$ cat src/rtl/spring_solver.sv
// Soft-body spring force stage: snapshots nodes and springs, accumulates Hooke forces one spring
// per cycle, then integrates velocities one node per cycle. Define SPRING_DAMPING_EN for damping.
module spring_solver #(
  parameter int DT            = 1,
  parameter int POSITION_SIZE = 8,
  parameter int VELOCITY_SIZE = 8,
  parameter int FORCE_SIZE    = 8,
  parameter int NUM_NODES     = 4,
  parameter int NUM_SPRINGS   = 6,
  parameter int K_SHIFT       = 2,
  parameter int DAMP_SHIFT    = 3,
  parameter int GRAVITY       = 1
) (
  input  logic                            clk_in,
  input  logic                            rst_in,
  input  logic                            begin_in,
  input  logic signed [POSITION_SIZE-1:0] pos_x_in    [NUM_NODES],
  input  logic signed [POSITION_SIZE-1:0] pos_y_in    [NUM_NODES],
  input  logic signed [VELOCITY_SIZE-1:0] vel_x_in    [NUM_NODES],
  input  logic signed [VELOCITY_SIZE-1:0] vel_y_in    [NUM_NODES],
  input  logic [$clog2(NUM_NODES):0]      spring_a_in [NUM_SPRINGS],
  input  logic [$clog2(NUM_NODES):0]      spring_b_in [NUM_SPRINGS],
  input  logic signed [POSITION_SIZE-1:0] rest_dx_in  [NUM_SPRINGS],
  input  logic signed [POSITION_SIZE-1:0] rest_dy_in  [NUM_SPRINGS],
  output logic signed [VELOCITY_SIZE-1:0] new_vel_x   [NUM_NODES],
  output logic signed [VELOCITY_SIZE-1:0] new_vel_y   [NUM_NODES],
  output logic                            busy_out,
  output logic                            result_out
);

  localparam int IW = $clog2(NUM_NODES) + 1;
  localparam int NW = (NUM_NODES > 1) ? $clog2(NUM_NODES) : 1;
  localparam int SW = (NUM_SPRINGS > 1) ? $clog2(NUM_SPRINGS) : 1;
  localparam int AW = FORCE_SIZE + $clog2(NUM_SPRINGS) + 1;

  localparam logic [1:0] IDLE      = 2'd0;
  localparam logic [1:0] SPRINGS   = 2'd1;
  localparam logic [1:0] INTEGRATE = 2'd2;
  localparam logic [1:0] DONE      = 2'd3;

  logic [1:0]    state_q;
  logic [SW-1:0] spr_idx_q;
  logic [NW-1:0] node_idx_q;

  logic signed [POSITION_SIZE-1:0] pos_x_q   [NUM_NODES];
  logic signed [POSITION_SIZE-1:0] pos_y_q   [NUM_NODES];
  logic signed [VELOCITY_SIZE-1:0] vel_x_q   [NUM_NODES];
  logic signed [VELOCITY_SIZE-1:0] vel_y_q   [NUM_NODES];
  logic [IW-1:0]                   spr_a_q   [NUM_SPRINGS];
  logic [IW-1:0]                   spr_b_q   [NUM_SPRINGS];
  logic signed [POSITION_SIZE-1:0] rest_dx_q [NUM_SPRINGS];
  logic signed [POSITION_SIZE-1:0] rest_dy_q [NUM_SPRINGS];
  logic signed [AW-1:0]            acc_x_q   [NUM_NODES];
  logic signed [AW-1:0]            acc_y_q   [NUM_NODES];
  logic signed [VELOCITY_SIZE-1:0] vout_x_q  [NUM_NODES];
  logic signed [VELOCITY_SIZE-1:0] vout_y_q  [NUM_NODES];

  function automatic logic signed [FORCE_SIZE-1:0] sat_force(input logic signed [31:0] v);
    logic signed [31:0] hi, lo;
    hi = (32'sd1 <<< (FORCE_SIZE - 1)) - 32'sd1;
    lo = -(32'sd1 <<< (FORCE_SIZE - 1));
    if (v > hi) return hi[FORCE_SIZE-1:0];
    if (v < lo) return lo[FORCE_SIZE-1:0];
    return v[FORCE_SIZE-1:0];
  endfunction

  function automatic logic signed [VELOCITY_SIZE-1:0] sat_vel(input logic signed [31:0] v);
    logic signed [31:0] hi, lo;
    hi = (32'sd1 <<< (VELOCITY_SIZE - 1)) - 32'sd1;
    lo = -(32'sd1 <<< (VELOCITY_SIZE - 1));
    if (v > hi) return hi[VELOCITY_SIZE-1:0];
    if (v < lo) return lo[VELOCITY_SIZE-1:0];
    return v[VELOCITY_SIZE-1:0];
  endfunction

  // Spring datapath for the current spring index.
  logic [IW-1:0]                sa, sb;
  logic [NW-1:0]                ia, ib;
  logic                         spring_ok;
  logic signed [31:0]           ex, ey;
  logic signed [FORCE_SIZE-1:0] fx, fy;
  logic signed [AW-1:0]         acc_xa, acc_xb, acc_ya, acc_yb;

  always_comb begin
    sa        = spr_a_q[spr_idx_q];
    sb        = spr_b_q[spr_idx_q];
    ia        = sa[NW-1:0];
    ib        = sb[NW-1:0];
    spring_ok = (sa != sb) && (int'(sa) < NUM_NODES) && (int'(sb) < NUM_NODES);
    ex        = 32'(pos_x_q[ib]) - 32'(pos_x_q[ia]) - 32'(rest_dx_q[spr_idx_q]);
    ey        = 32'(pos_y_q[ib]) - 32'(pos_y_q[ia]) - 32'(rest_dy_q[spr_idx_q]);
    fx        = sat_force(ex >>> K_SHIFT);
    fy        = sat_force(ey >>> K_SHIFT);
    acc_xa    = acc_x_q[ia] + AW'(fx);
    acc_xb    = acc_x_q[ib] - AW'(fx);
    acc_ya    = acc_y_q[ia] + AW'(fy);
    acc_yb    = acc_y_q[ib] - AW'(fy);
  end

  // Integration datapath for the current node index.
  logic signed [31:0]              damp_x, damp_y;
  logic signed [VELOCITY_SIZE-1:0] vx_new, vy_new;

`ifndef SPRING_DAMPING_EN
  logic unused_damp_shift;
  assign unused_damp_shift = (DAMP_SHIFT != 0);
`endif

  always_comb begin
`ifdef SPRING_DAMPING_EN
    damp_x = 32'(vel_x_q[node_idx_q]) >>> DAMP_SHIFT;
    damp_y = 32'(vel_y_q[node_idx_q]) >>> DAMP_SHIFT;
`else
    damp_x = '0;
    damp_y = '0;
`endif
    vx_new = sat_vel(32'(vel_x_q[node_idx_q]) + (32'(acc_x_q[node_idx_q]) - damp_x) * DT);
    vy_new = sat_vel(32'(vel_y_q[node_idx_q]) + (32'(acc_y_q[node_idx_q]) - damp_y) * DT
                     - GRAVITY * DT);
  end

  // Snapshot is only taken on an accepted start, so inputs may move freely afterwards.
  always_ff @(posedge clk_in) begin
    if (state_q == IDLE && begin_in) begin
      pos_x_q   <= pos_x_in;
      pos_y_q   <= pos_y_in;
      vel_x_q   <= vel_x_in;
      vel_y_q   <= vel_y_in;
      spr_a_q   <= spring_a_in;
      spr_b_q   <= spring_b_in;
      rest_dx_q <= rest_dx_in;
      rest_dy_q <= rest_dy_in;
    end
  end

  always_ff @(posedge clk_in) begin
    if (rst_in) begin
      state_q    <= IDLE;
      spr_idx_q  <= '0;
      node_idx_q <= '0;
      for (int i = 0; i < NUM_NODES; i++) begin
        acc_x_q[i]   <= '0;
        acc_y_q[i]   <= '0;
        vout_x_q[i]  <= '0;
        vout_y_q[i]  <= '0;
        new_vel_x[i] <= '0;
        new_vel_y[i] <= '0;
      end
    end else begin
      case (state_q)
        IDLE: begin
          if (begin_in) begin
            for (int i = 0; i < NUM_NODES; i++) begin
              acc_x_q[i] <= '0;
              acc_y_q[i] <= '0;
            end
            spr_idx_q <= '0;
            state_q   <= SPRINGS;
          end
        end
        SPRINGS: begin
          if (spring_ok) begin
            acc_x_q[ia] <= acc_xa;
            acc_x_q[ib] <= acc_xb;
            acc_y_q[ia] <= acc_ya;
            acc_y_q[ib] <= acc_yb;
          end
          if (spr_idx_q == SW'(NUM_SPRINGS - 1)) begin
            spr_idx_q  <= '0;
            node_idx_q <= '0;
            state_q    <= INTEGRATE;
          end else begin
            spr_idx_q <= spr_idx_q + SW'(1);
          end
        end
        INTEGRATE: begin
          vout_x_q[node_idx_q] <= vx_new;
          vout_y_q[node_idx_q] <= vy_new;
          if (node_idx_q == NW'(NUM_NODES - 1)) begin
            // Last node bypasses its register so outputs are valid throughout DONE.
            for (int i = 0; i < NUM_NODES; i++) begin
              new_vel_x[i] <= (NW'(i) == node_idx_q) ? vx_new : vout_x_q[i];
              new_vel_y[i] <= (NW'(i) == node_idx_q) ? vy_new : vout_y_q[i];
            end
            node_idx_q <= '0;
            state_q    <= DONE;
          end else begin
            node_idx_q <= node_idx_q + NW'(1);
          end
        end
        DONE:    state_q <= IDLE;
        default: state_q <= IDLE;
      endcase
    end
  end

  assign busy_out   = (state_q != IDLE);
  assign result_out = (state_q == DONE);

endmodule

$ cat config.mk
export PLATFORM = asap7
export DESIGN_NAME = spring_solver
export DESIGN_NICKNAME = d
export VERILOG_FILES = /design/src/rtl/spring_solver.sv
export SDC_FILE = /design/constraint.sdc
export NUM_CORES = 1
export LEC_CHECK = 0
export BUFFER_PORTS_ARGS = -buffer_cell BUFx2_ASAP7_75t_R
export CORE_ASPECT_RATIO = 1.2
export CORE_UTILIZATION = 60
export CORNER = TC
export CTS_CLUSTER_DIAMETER = 5
export CTS_CLUSTER_SIZE = 40
export DETAILED_ROUTE_END_ITERATION = 10
export HOLD_SLACK_MARGIN = 6.0
export PLACE_DENSITY_LB_ADDON = 0.1
export SYNTH_ARGS = -nofsm -noshare
export SYNTH_HDL_FRONTEND = slang
export SYNTH_SLANG_ARGS = --single-unit
$ cat constraint.sdc
# times in ps, capacitances in fF
create_clock -name clk_in -period 1610 [get_ports clk_in]
set_input_delay 402.5 -clock clk_in [delete_from_list [all_inputs] [get_ports clk_in]]
set_output_delay 402.5 -clock clk_in [all_outputs]
set_load 1 [all_outputs]
==> results.md, run 1 <==
- Hold Crit Start: vout_y_q[2][4]
- Largest cells by area after synthesis: DFFHQNx1 (34%), AO21x1 (8.6%), NOR2x1 (7.5%)
- Drt total wl: 9.81 mm
- Data required time of the worst path: 1698 ps
- Vias post-DR: 29865
- DRT M2 WL: 3.32 mm
- Global-route wire length before repair: 14.8 mm
- # nets final: 3659
- Unrepaired setup endpoints after global routing: no
- Cell variety after synth: 49
- Vias per cell: 8.25
- 1st-iter DRT viols: 817
- Postcts setup bufs: 0
- Sequential area share after synthesis: 34.2%
- Vias in the first global route: 27424
- Compound-Gate Fraction of Synth Area: 29.8%
- Die area: 787 sq um
- Post-CTS sizing: 0
- Fmax: 796 MHz
- Slew Limit Fails: 0
- Post-synth top area cell: DFFHQNx1
- CTS Hold Bufs: 0
- PD cells: 5010 nW/um^2
- Largest family of logic cells by synthesized area: compound AO/OA/AOI/OAI gates
- Synthesized Nets: 3485
- Status: complete, no violations
- DP HPWL: 6.98 mm
- Total power: 2.25 mW
- Post-synthesis simple-gate area fraction: 20.9%
- Initial Util: 60.6%
- IO Port Bufs: 328
- Synth Flop Type: DFFHQNx1
- Site row count: 105
- Synthesized area per cell: 0.128 sq um
- Synthesized instance count: 3191
- Clk root buf: BUFx8
- DR WL M3: 5.08 mm
- Gp weighted congestion: 0.601
- Layout cell share with drive strength beyond 1: 36.2%
- H-tree lvl count: 2
- Most frequent cell after synthesis: DFFHQNx1
- Clock skew: 14.0 ps
- Pre-Repair DR Iteration Count: 4
- CTS sink cnt: 477
- R2R depth: 22
- Total track usage: 14.5%
- Synth top area share: 34.2%
- Relative slew margins: 19.7%
- DRC: 0
- I/O pin count: 329
- DR WL/cell: 2.71 um
- Grt ovf: 0
- M4 WL: 1.02 mm
- Worst vdd ir: 3.13 mV
- CTS Buf Count: 53
- Antenna-violating nets left: 0
- Critical path type: flip-flop to flip-flop
- Crit-path max FO: 45
- Asr flop ratio synth: 0%
- Setup crit end kind: flip-flop
- Reg2reg start: spr_idx_q[0]
- Static Leak: 392 nW
- Clk slew on worst S/H paths: 14 ps
- Die Wd: 25.8 um
- Largest net degree at the start of global routing: 136
- Min-delay worst type: flip-flop to flip-flop
- Diode count: 0
- Max-cap violations: 0
- Post-synthesis adder-cell area fraction: 3.13%
- YS warnings: 1
- Clock buffer depth: 3
- Area grow syn2layout: 10.3%
- Crit. Startpoint: spr_idx_q[0]
- # setup viols final: 0
- Fin. Hold Viols: 0
- Cells on Worst Hold Path: 1
- CTS tree: done
- Period Utilization, post-route: 78.1%
- Yosys reg bits: 477
- Tmin final: 1257 ps
- Clock Latency Late Sink: 107 ps
- Worst setup SP type: flip-flop
- Setup TNS: 0 ps
- Worst EP arrival: 1345 ps
- Die H: 30.5 um
- Xor/xnor cell area share of the yosys netlist: 4.75%
- Worst Max-Slew Pin Slew: 257 ps
- Synthesized cell area: 407 sq um
- Core area: 672 sq um
- Commonest cells post-synth: DFFHQNx1 (477), AO21x1 (400), NOR2x1 (350), INVx1 (260), NAND2x1 (237)
[flip-flops by register name, summed over array words and instances (netlist names), 18 cells and up, named ones only]
register and cells:
rest_dy_q 48, new_vel_x 32, pos_x_q 32, acc_y_q 48, vout_y_q 24, acc_x_q 48
vel_x_q 32, pos_y_q 32, vel_y_q 32, vout_x_q 24, new_vel_y 32, spr_a_q 18
spr_b_q 18, rest_dx_q 48
[cell type report]
class                   count  area (sq um)
clock buffers              66          20.0
clock inverters            32          7.25
fillers                  3493           223
inverters                 262          11.5
multi-input cells        2218           238
flip-flops and latches    477           139
well taps                 210          6.12
repair buffers            353          26.3
[worst max-delay path: stages, from the launching register on]
cell	delay [ps]
DFFHQNx2	127
INVx3	99
AND2x2	60
AO221x2	101
BUFx3	75
OA21x2	43
FAx1	126
FAx1	71
INVx1	20
MAJx2	32
MAJx2	31
XOR2x2	42
INVx1	26
OR3x1	43
OA211x2	40
OR5x1	58
MAJx2	35
AO21x1	30
MAJx2	35
AND3x1	19
AO21x1	23
XOR2x2	32
AO222x2	43
[power by group]
part	internal (mW)	leakage, nW	switching [mW]	total (mW)
logic	0.629	247	0.697	1.33
registers	0.413	107	0.0366	0.450
clock network	0.284	38.1	0.187	0.472
[stage by stage]
step / util, % / instance area, sq um / setup slack [ps] / instances / hold WS [ps]
6_report: 66.8 / 449 / 353 / 3618 / 47.1
4_1_cts: 66.8 / 449 / 371 / 3618 / 46.8
2_1_floorplan: - / 407 / 441 / 3191 / 50.1
5_1_grt: 66.8 / 449 / 316 / 3618 / 46.7
3_5_place_dp: 62.7 / 422 / 374 / 3520 / 51.4
3_3_place_gp: 62.7 / 422 / 393 / 3520 / 51.2
[worst paths after layout]
| path | to | slack (ps) |
|---|---|---|
| worst max register to register | acc_x_q[2][8] | 353 |
| worst max-delay path | acc_x_q[2][8] | 353 |
| worst min-delay path | new_vel_y[12] | 47 |
| worst min register to register | new_vel_y[12] | 47 |
[cells by family (layout without fill, tap and decap cells)]
kind of cell	count (synthesis)	count (layout)
compound gates	1062	1062
buf+inv	496	713
fa+ha+maj	80	80
flops	477	477
xor+xnor	120	120
simple gates	956	956
[placed cells by master, fill, tap and decap left out, drive strengths merged, types with 26 or more instances in the layout]
cell type and instances:
OR2 71, AO21 400, FA 31, MAJ 49, DFFHQN 477, NOR2 350
AO222 86, AND2 156, OA211 171, AOI21 33, AND3 26, OA21 107
OR3 71, OAI21 106, XNOR2 93, NAND2 237, INV 280, OAI22 57
XOR2 27, AO221 43, BUF 419
[per-layer routing]
layer	share of wire (%)	vias to the layer above	track usage, %
M1	-	11350	-
M2	34	16166	31.5
M3	52	2032	32.0
M4	10	315	3.01
M5	4.0	2	3.81
M6	0.031	0	0
M7	0	-	0
No activity file was read; power rests on OpenSTA's default activity.
==> run 2: changes to the inputs <==
- ABC_AREA: default -> 1
- CORE_UTILIZATION: 60 -> 54
- clock period: 1610 -> 1100 ps (I/O delays scaled with it)
==> run 2 against run 1 <==
- the flow now finishes with violations (max-slew violations)
- synthesized cell count up 7.7%
- cell area up 3.9%
- largest cell class unchanged
- routed wire length up 5.9%
- non-clock buffer count up 17
- global-route usage down 0.67 points
- flip-flop and latch count unchanged
- sequential share of layout area down 1.2 points
- register-to-register slack worse by 290 ps
==> results.md, run 2 <==
- Status: complete, but fails checks
- Failing checks: max-slew violations
- Fin. Hold Viols: 0 (unchanged)
- DRC: 0 (unchanged)
- Most frequent cells in the layout: INVx1 (538), AO21x1 (487), NOR2x1 (480), DFFHQNx1 (476), BUFx2 (329)
- Synthesized Nets: 3731 (+7.1%)
- Most frequent cell after synthesis: INVx1
- Vias in the first global route: 29022 (+5.8%)
- 1st-iter DRT viols: 836 (+2.3%)
- I/O pin count: 329 (unchanged)
- Site row count: 112 (+6.7%)
- Antenna-violating nets left: 0 (unchanged)
- IO Port Bufs: 328 (unchanged)
- Clk slew on worst S/H paths: 18 ps (+4 ps)
- Worst setup SP type: flip-flop
- Layout fillers: 4112 (+18%)
- Global-route wire length before repair: 15.6 mm (+5.4%)
- M2 Usage GRT: 30.4% (-1.1 points)
- Sequential area share after synthesis: 33.4% (-0.76 points)
- Most common cell after layout, fill and taps aside: INVx1
- Commonest cells post-synth: INVx1 (539), AO21x1 (487), NOR2x1 (480), DFFHQNx1 (477), AOI21x1 (202)
- CTS tree: done
- YS warnings: 1 (unchanged)
- Pre-Repair DR Iteration Count: 5 (+1)
- Cell variety after synth: 43 (-12%)
- Vias per cell: 7.75 (-6.1%)
- CTS Hold Bufs: 0 (unchanged)
- Critical path type: flip-flop to flip-flop
- GRT busiest layer: M2
- Crit-path max FO: 51 (+13%)
- Die H: 32.4 um (+6.2%)
- Setup crit end kind: flip-flop
- Worst EP arrival: 1127 ps (-218 ps)
- Asr flop ratio synth: 0% (unchanged)
- Clk root buf: BUFx8
- Gp weighted congestion: 0.608 (+1.0%)
- Relative slew margins: -29.4% (-49 points)
- Max-cap violations: 0 (unchanged)
- Clock skew: 17.1 ps (+3.13 ps)
- DP HPWL: 7.76 mm (+11%)
- Post-synth top area cell: DFFHQNx1
- Setup TNS: 0 ps (unchanged)
- Grt ovf: 0 (unchanged)
- Core area: 764 sq um (+14%)
- Largest cells by area after synthesis: DFFHQNx1 (33%), AO21x1 (10%), NOR2x1 (10%)
- Period Utilization, post-route: 94.4% (+16 points)
- Layout cell share with drive strength beyond 1: 19.2% (-17 points)
- Diode count: 0 (unchanged)
- # nets final: 3960 (+8.2%)
- Fmax: 963 MHz (+21%)
- Slowest CP cell: FAx1
- H-tree lvl count: 2 (unchanged)
- Synthesized cell area: 416 sq um (+2.3%)
- Worst stage delay on the critical path: 109 ps (-18 ps)
- Postcts setup bufs: 0 (unchanged)
- M4 Use GR: 3.56% (+0.55 points)
- Clock buffer depth: 3 (unchanged)
- Synthesized instance count: 3437 (+7.7%)
- Worst Max-Slew Pin Slew: 414 ps (+157 ps)
- Total track usage: 13.9% (-0.67 points)
- Yosys reg bits: 477 (unchanged)
- Cell mode on critical path: NAND2x1
- Synth Flop Type: DFFHQNx1
- Post-CTS sizing: 0 (unchanged)
- GR Layer Usage M3: 29.9% (-2.1 points)
- Drt total wl: 10.4 mm (+5.9%)
- Slew Limit Fails: 80 (+80)
- # setup viols final: 0 (unchanged)
- Die area: 886 sq um (+13%)
- Die Wd: 27.3 um (+6.1%)
- Synth top area share: 33.4% (-0.76 points)
- Synthesized area per cell: 0.121 sq um (-5.1%)
- Data required time of the worst path: 1188 ps (-510 ps)
- Vias post-DR: 30968 (+3.7%)
- CTS Buf Count: 58 (+9.4%)
- Clock Latency Late Sink: 111 ps (+4 ps)
- Tmin final: 1039 ps (-218 ps)
- CTS sink cnt: 477 (unchanged)
- Initial Util: 54.5% (-6.1 points)
- Area grow syn2layout: 12.1%
- Largest net degree at the start of global routing: 177 (+30%)
- Unrepaired setup endpoints after global routing: no
- DR WL/cell: 2.60 um (-4.1%)
- Min-delay worst type: flip-flop to flip-flop
==> run 2: worst max-delay path: cells and delay by family, from the launching register on <==
kind	cells	cell delay (ps)
DFF	1	59
AOI/OAI and AO/OA	10	339
and+or+nand+nor	9	261
xor gates and xnor gates	1	60
buffers and inverters	4	164
adders and majority gates	1	109
==> run 2: path summary, 6_finish.rpt <==
| kind | from | to | slack (ps) | depth (start not counted) |
|---|---|---|---|---|
| hold / removal | vout_x_q[2][7] | new_vel_x[15] | 59 | 2 |
| setup / recovery | spr_idx_q[0] | acc_x_q[3][11] | 61 | 25 |
| setup reg to reg | spr_idx_q[0] | acc_x_q[3][11] | 61 | 25 |
| hold reg to reg | vout_x_q[2][7] | new_vel_x[15] | 59 | 2 |
==> run 2: final cells by class <==
class,count,area (sq um),share of cell area [%]
flip-flops and latches,477,139,29.8
clock inverters,34,7.90,1.69
clock buffers,75,21.8,4.67
inverters,548,24.2,5.19
repair buffers,370,27.8,5.96
multi-input cells,2211,237,50.9
well taps,281,8.19,1.76
==> run 2: logic make-up after synthesis <==
group	Yosys count	synth area share, %
AO/OA/AOI/OAI	1229	32.4
AND/OR/NAND/NOR	842	18.9
buffers and inverters	749	9.54
flip-flops	477	33.4
XOR/XNOR	100	3.86
adder cells (fa/ha/maj)	40	1.80
==> run 2: metal layers <==
layer  part of all wire (%)  routed length (um)
M7                        0                   0
M6                        0                   0
M5                      4.2                 432
M4                       11                1110
M3                       51                5270
M2                       34                3580
==> run 2: per-stage QoR <==
step | instances | utilization, % | worst slack [ps] | hold slack (ps) | instance area (sq um)
final | 3996 | 61.0 | 61.3 | 59.5 | 466
after global routing | 3996 | 61.0 | 23.8 | 60.6 | 466
after CTS | 3996 | 61.0 | 70.0 | 59.9 | 466
after detailed placement | 3887 | 57.1 | 73.9 | 63.0 | 437
after global placement | 3887 | 57.1 | 93.6 | 62.5 | 437
after floorplan | 3437 | - | 209 | 61.7 | 416
Power of run 2 is left out: the tool's default activity adds up to more than one toggle a clock period on the data nets, which glitch-free logic cannot reach.
==> run 3: changes to the inputs <==
- CORE_UTILIZATION: 54 -> 35
==> run 3 against run 2 <==
- the run now ends clean
- fmax shrank 1.1%
- sequential share of layout area shrank 0.66 points
- largest cell class unchanged
- critical path depth shrank 1
- utilization shrank 21 points
- via count shrank 0.54%
- flip-flop and latch count is the same
- critical endpoint is now acc_x_q[1][11]
- setup slack lost 12 ps
==> results.md, run 3 (synthesized netlist as in run 2, its figures left out) <==
- Vias per cell: 7.50 (-3.2%)
- Reg2reg setup slack: 49 ps (-12 ps)
- DR WL/cell: 2.89 um (+11%)
- Worst Max-Slew Pin Slew: 285 ps (-129 ps)
- Pre-Repair DR Iteration Count: 4 (-1)
- Min-delay worst type: flip-flop to flip-flop
- 1st-iter DRT viols: 629 (-25%)
- Most common cell after layout, fill and taps aside: INVx1
- Cell family with most CP delay: compound AO/OA/AOI/OAI gates
- Tmin final: 1051 ps (+12.0 ps)
- Die area: 1330 sq um (+50%)
- H-tree lvl count: 3 (+1)
- Slowest CP cell: FAx1
- Antenna-violating nets left: 0 (unchanged)
- DRC: 0 (unchanged)
- Die Wd: 33.5 um (+22%)
- Area grow syn2layout: 14.6%
- Diode count: 0 (unchanged)
- Fmax: 952 MHz (-1.1%)
- Data required time of the worst path: 1182 ps (-6 ps)
- Fin util: 40.4% (-21 points)
- Vias in the first global route: 27757 (-4.4%)
- Gp weighted congestion: 0.587 (-3.3%)
- CP endpoint: acc_x_q[1][11]
- Layout cell share with drive strength beyond 1: 20.1% (+0.90 points)
- R2R depth: 24 (-4.0%)
- CTS Hold Bufs: 0 (unchanged)
- Most frequent cells in the layout: INVx1 (538), AO21x1 (487), NOR2x1 (480), DFFHQNx1 (476), BUFx2 (335)
- FF-to-FF End: acc_x_q[1][11]
- Setup TNS: 0 ps (unchanged)
- Relative slew margins: 10.8% (+40 points)
- Total track usage: 10.5% (-3.4 points)
- M4 WL: 821 um (-26%)
- DRT M2 WL: 4.76 mm (+33%)
- Worst path depth: 24 (-4.0%)
- Die H: 39.8 um (+23%)
- Vias post-DR: 30800 (-0.54%)
- CTS Buf Count: 80 (+38%)
- Post-CTS sizing: 0 (unchanged)
- Clock Latency Late Sink: 109 ps (-2 ps)
- CTS sink cnt: 477 (unchanged)
- Worst stage delay on the critical path: 121 ps (+12 ps)
- Clk slew on worst S/H paths: 12 ps (-6 ps)
- Status: complete, no violations
- Setup crit end kind: flip-flop
- Cell mode on critical path: NAND2x1
- Clock skew: 14.6 ps (-2.52 ps)
- Clock buffer depth: 3 (unchanged)
- # nets final: 3985 (+0.63%)
- Slew Limit Fails: 0 (-100%)
- CP bufs+invs: 4 (unchanged)
- Drt total wl: 11.9 mm (+14%)
- CP cell instances: BUFx3 > NAND2x2 > INVx4 > AND3x1 > AOI21x1 > NOR2x1 > AO22x1 > AOI221x1 > FAx1 > INVx1 > NAND2x1 > AO21x1 > OAI21x1 > NAND2x1 > AOI21x1 > OAI21x1 > XNOR2x2 > NOR2x1 > NAND2x1 > INVx1 > NAND2x1 > AOI21x1 > OAI21x1 > NAND2x1
- Largest net degree at the start of global routing: 164 (-7.3%)
- Global-route wire length before repair: 17.1 mm (+9.8%)
- CTS tree: done
- Fin. Hold Viols: 0 (unchanged)
- DP HPWL: 8.77 mm (+13%)
- Period Utilization, post-route: 95.5% (+1.1 points)
- IO Port Bufs: 328 (unchanged)
- Postcts setup bufs: 0 (unchanged)
- Unrepaired setup endpoints after global routing: no
- Initial Util: 35.3% (-19 points)
- Core area: 1180 sq um (+54%)
- Grt ovf: 0 (unchanged)
- Max-cap violations: 0 (unchanged)
- # setup viols final: 0 (unchanged)
- I/O pin count: 329 (unchanged)
- Crit. Startpoint: spr_idx_q[1]
- DR WL M3: 6.03 mm (+14%)
- Worst setup SP type: flip-flop
- Critical path type: flip-flop to flip-flop
- Site row count: 139 (+24%)
- Reg2reg start: spr_idx_q[1]
- Worst EP arrival: 1133 ps (+6 ps)
- Clk root buf: BUFx8
- Crit-path max FO: 19 (-63%)
## run 3: cell count changes in the layout (fill, tap and decap cells not counted), moves of 2 or more
cell,change
CKINVDCx16,-2
BUFx16f,+19
BUFx24,+3
BUFx8,+4
INVx5,+7
BUFx2,+6
CKINVDCx20,+2
BUFx6f,+3
BUFx10,+11
CKINVDCx6p67,-4
CKINVDCx9p33,-2
## run 3: worst min-delay path by stage
| stage | from | endpoint | slack, ps | cells after the start |
|---|---|---|---|---|
| 2_1_floorplan | vout_x_q[0][0] | vout_x_q[0][0] | 62 | 2 |
| 3_3_place_gp | new_vel_x[10] | new_vel_x[10] | 63 | 2 |
| 3_5_place_dp | new_vel_y[16] | new_vel_y[16] | 63 | 2 |
| 4_1_cts | vout_x_q[1][2] | new_vel_x[18] | 55 | 2 |
| 5_1_grt | vout_x_q[1][2] | new_vel_x[18] | 58 | 2 |
| 6_report | vout_x_q[1][2] | new_vel_x[18] | 55 | 2 |
## run 3: layout make-up
| class | instances | area, sq um |
|---|---|---|
| Inverter | 548 | 24.2 |
| Sequential cell | 477 | 139 |
| Clock buffer | 117 | 32.1 |
| Fill cell | 6144 | 703 |
| Timing Repair Buffer | 373 | 28.6 |
| Clock inverter | 31 | 5.31 |
| Tap cell | 348 | 10.1 |
| Multi-Input combinational cell | 2211 | 237 |
## run 3: worst register-to-register path, delay by kind of cell, from the launching register on
family | cells | stage delay [ps]
AOI/OAI and AO/OA | 9 | 343
and+or+nand+nor | 9 | 287
buffers and inverters | 4 | 126
adders and majority gates | 1 | 121
DFF | 1 | 82
xor gates and xnor gates | 1 | 67
## run 3: through the flow
| step | hold WS (ps) | instance area (sq um) | std cells | worst slack [ps] |
|---|---|---|---|---|
| floorplan | 61.7 | 416 | 3437 | 209 |
| CTS | 55.3 | 476 | 4104 | 57.5 |
| finish | 55.4 | 477 | 4105 | 49.3 |
| global placement | 62.6 | 439 | 3956 | 81.1 |
| global route | 57.8 | 477 | 4105 | 13.6 |
| detailed placement | 63.0 | 439 | 3956 | 66.4 |
## run 3: per-layer routing
layer / part of all wire (%) / global-route usage, %
M6: 0 / 0
M3: 51 / 22.4
M5: 2.2 / 1.89
M4: 6.9 / 2.53
M7: 0.025 / 0
M2: 40 / 24.0
Power of run 3 is left out for the same reason.
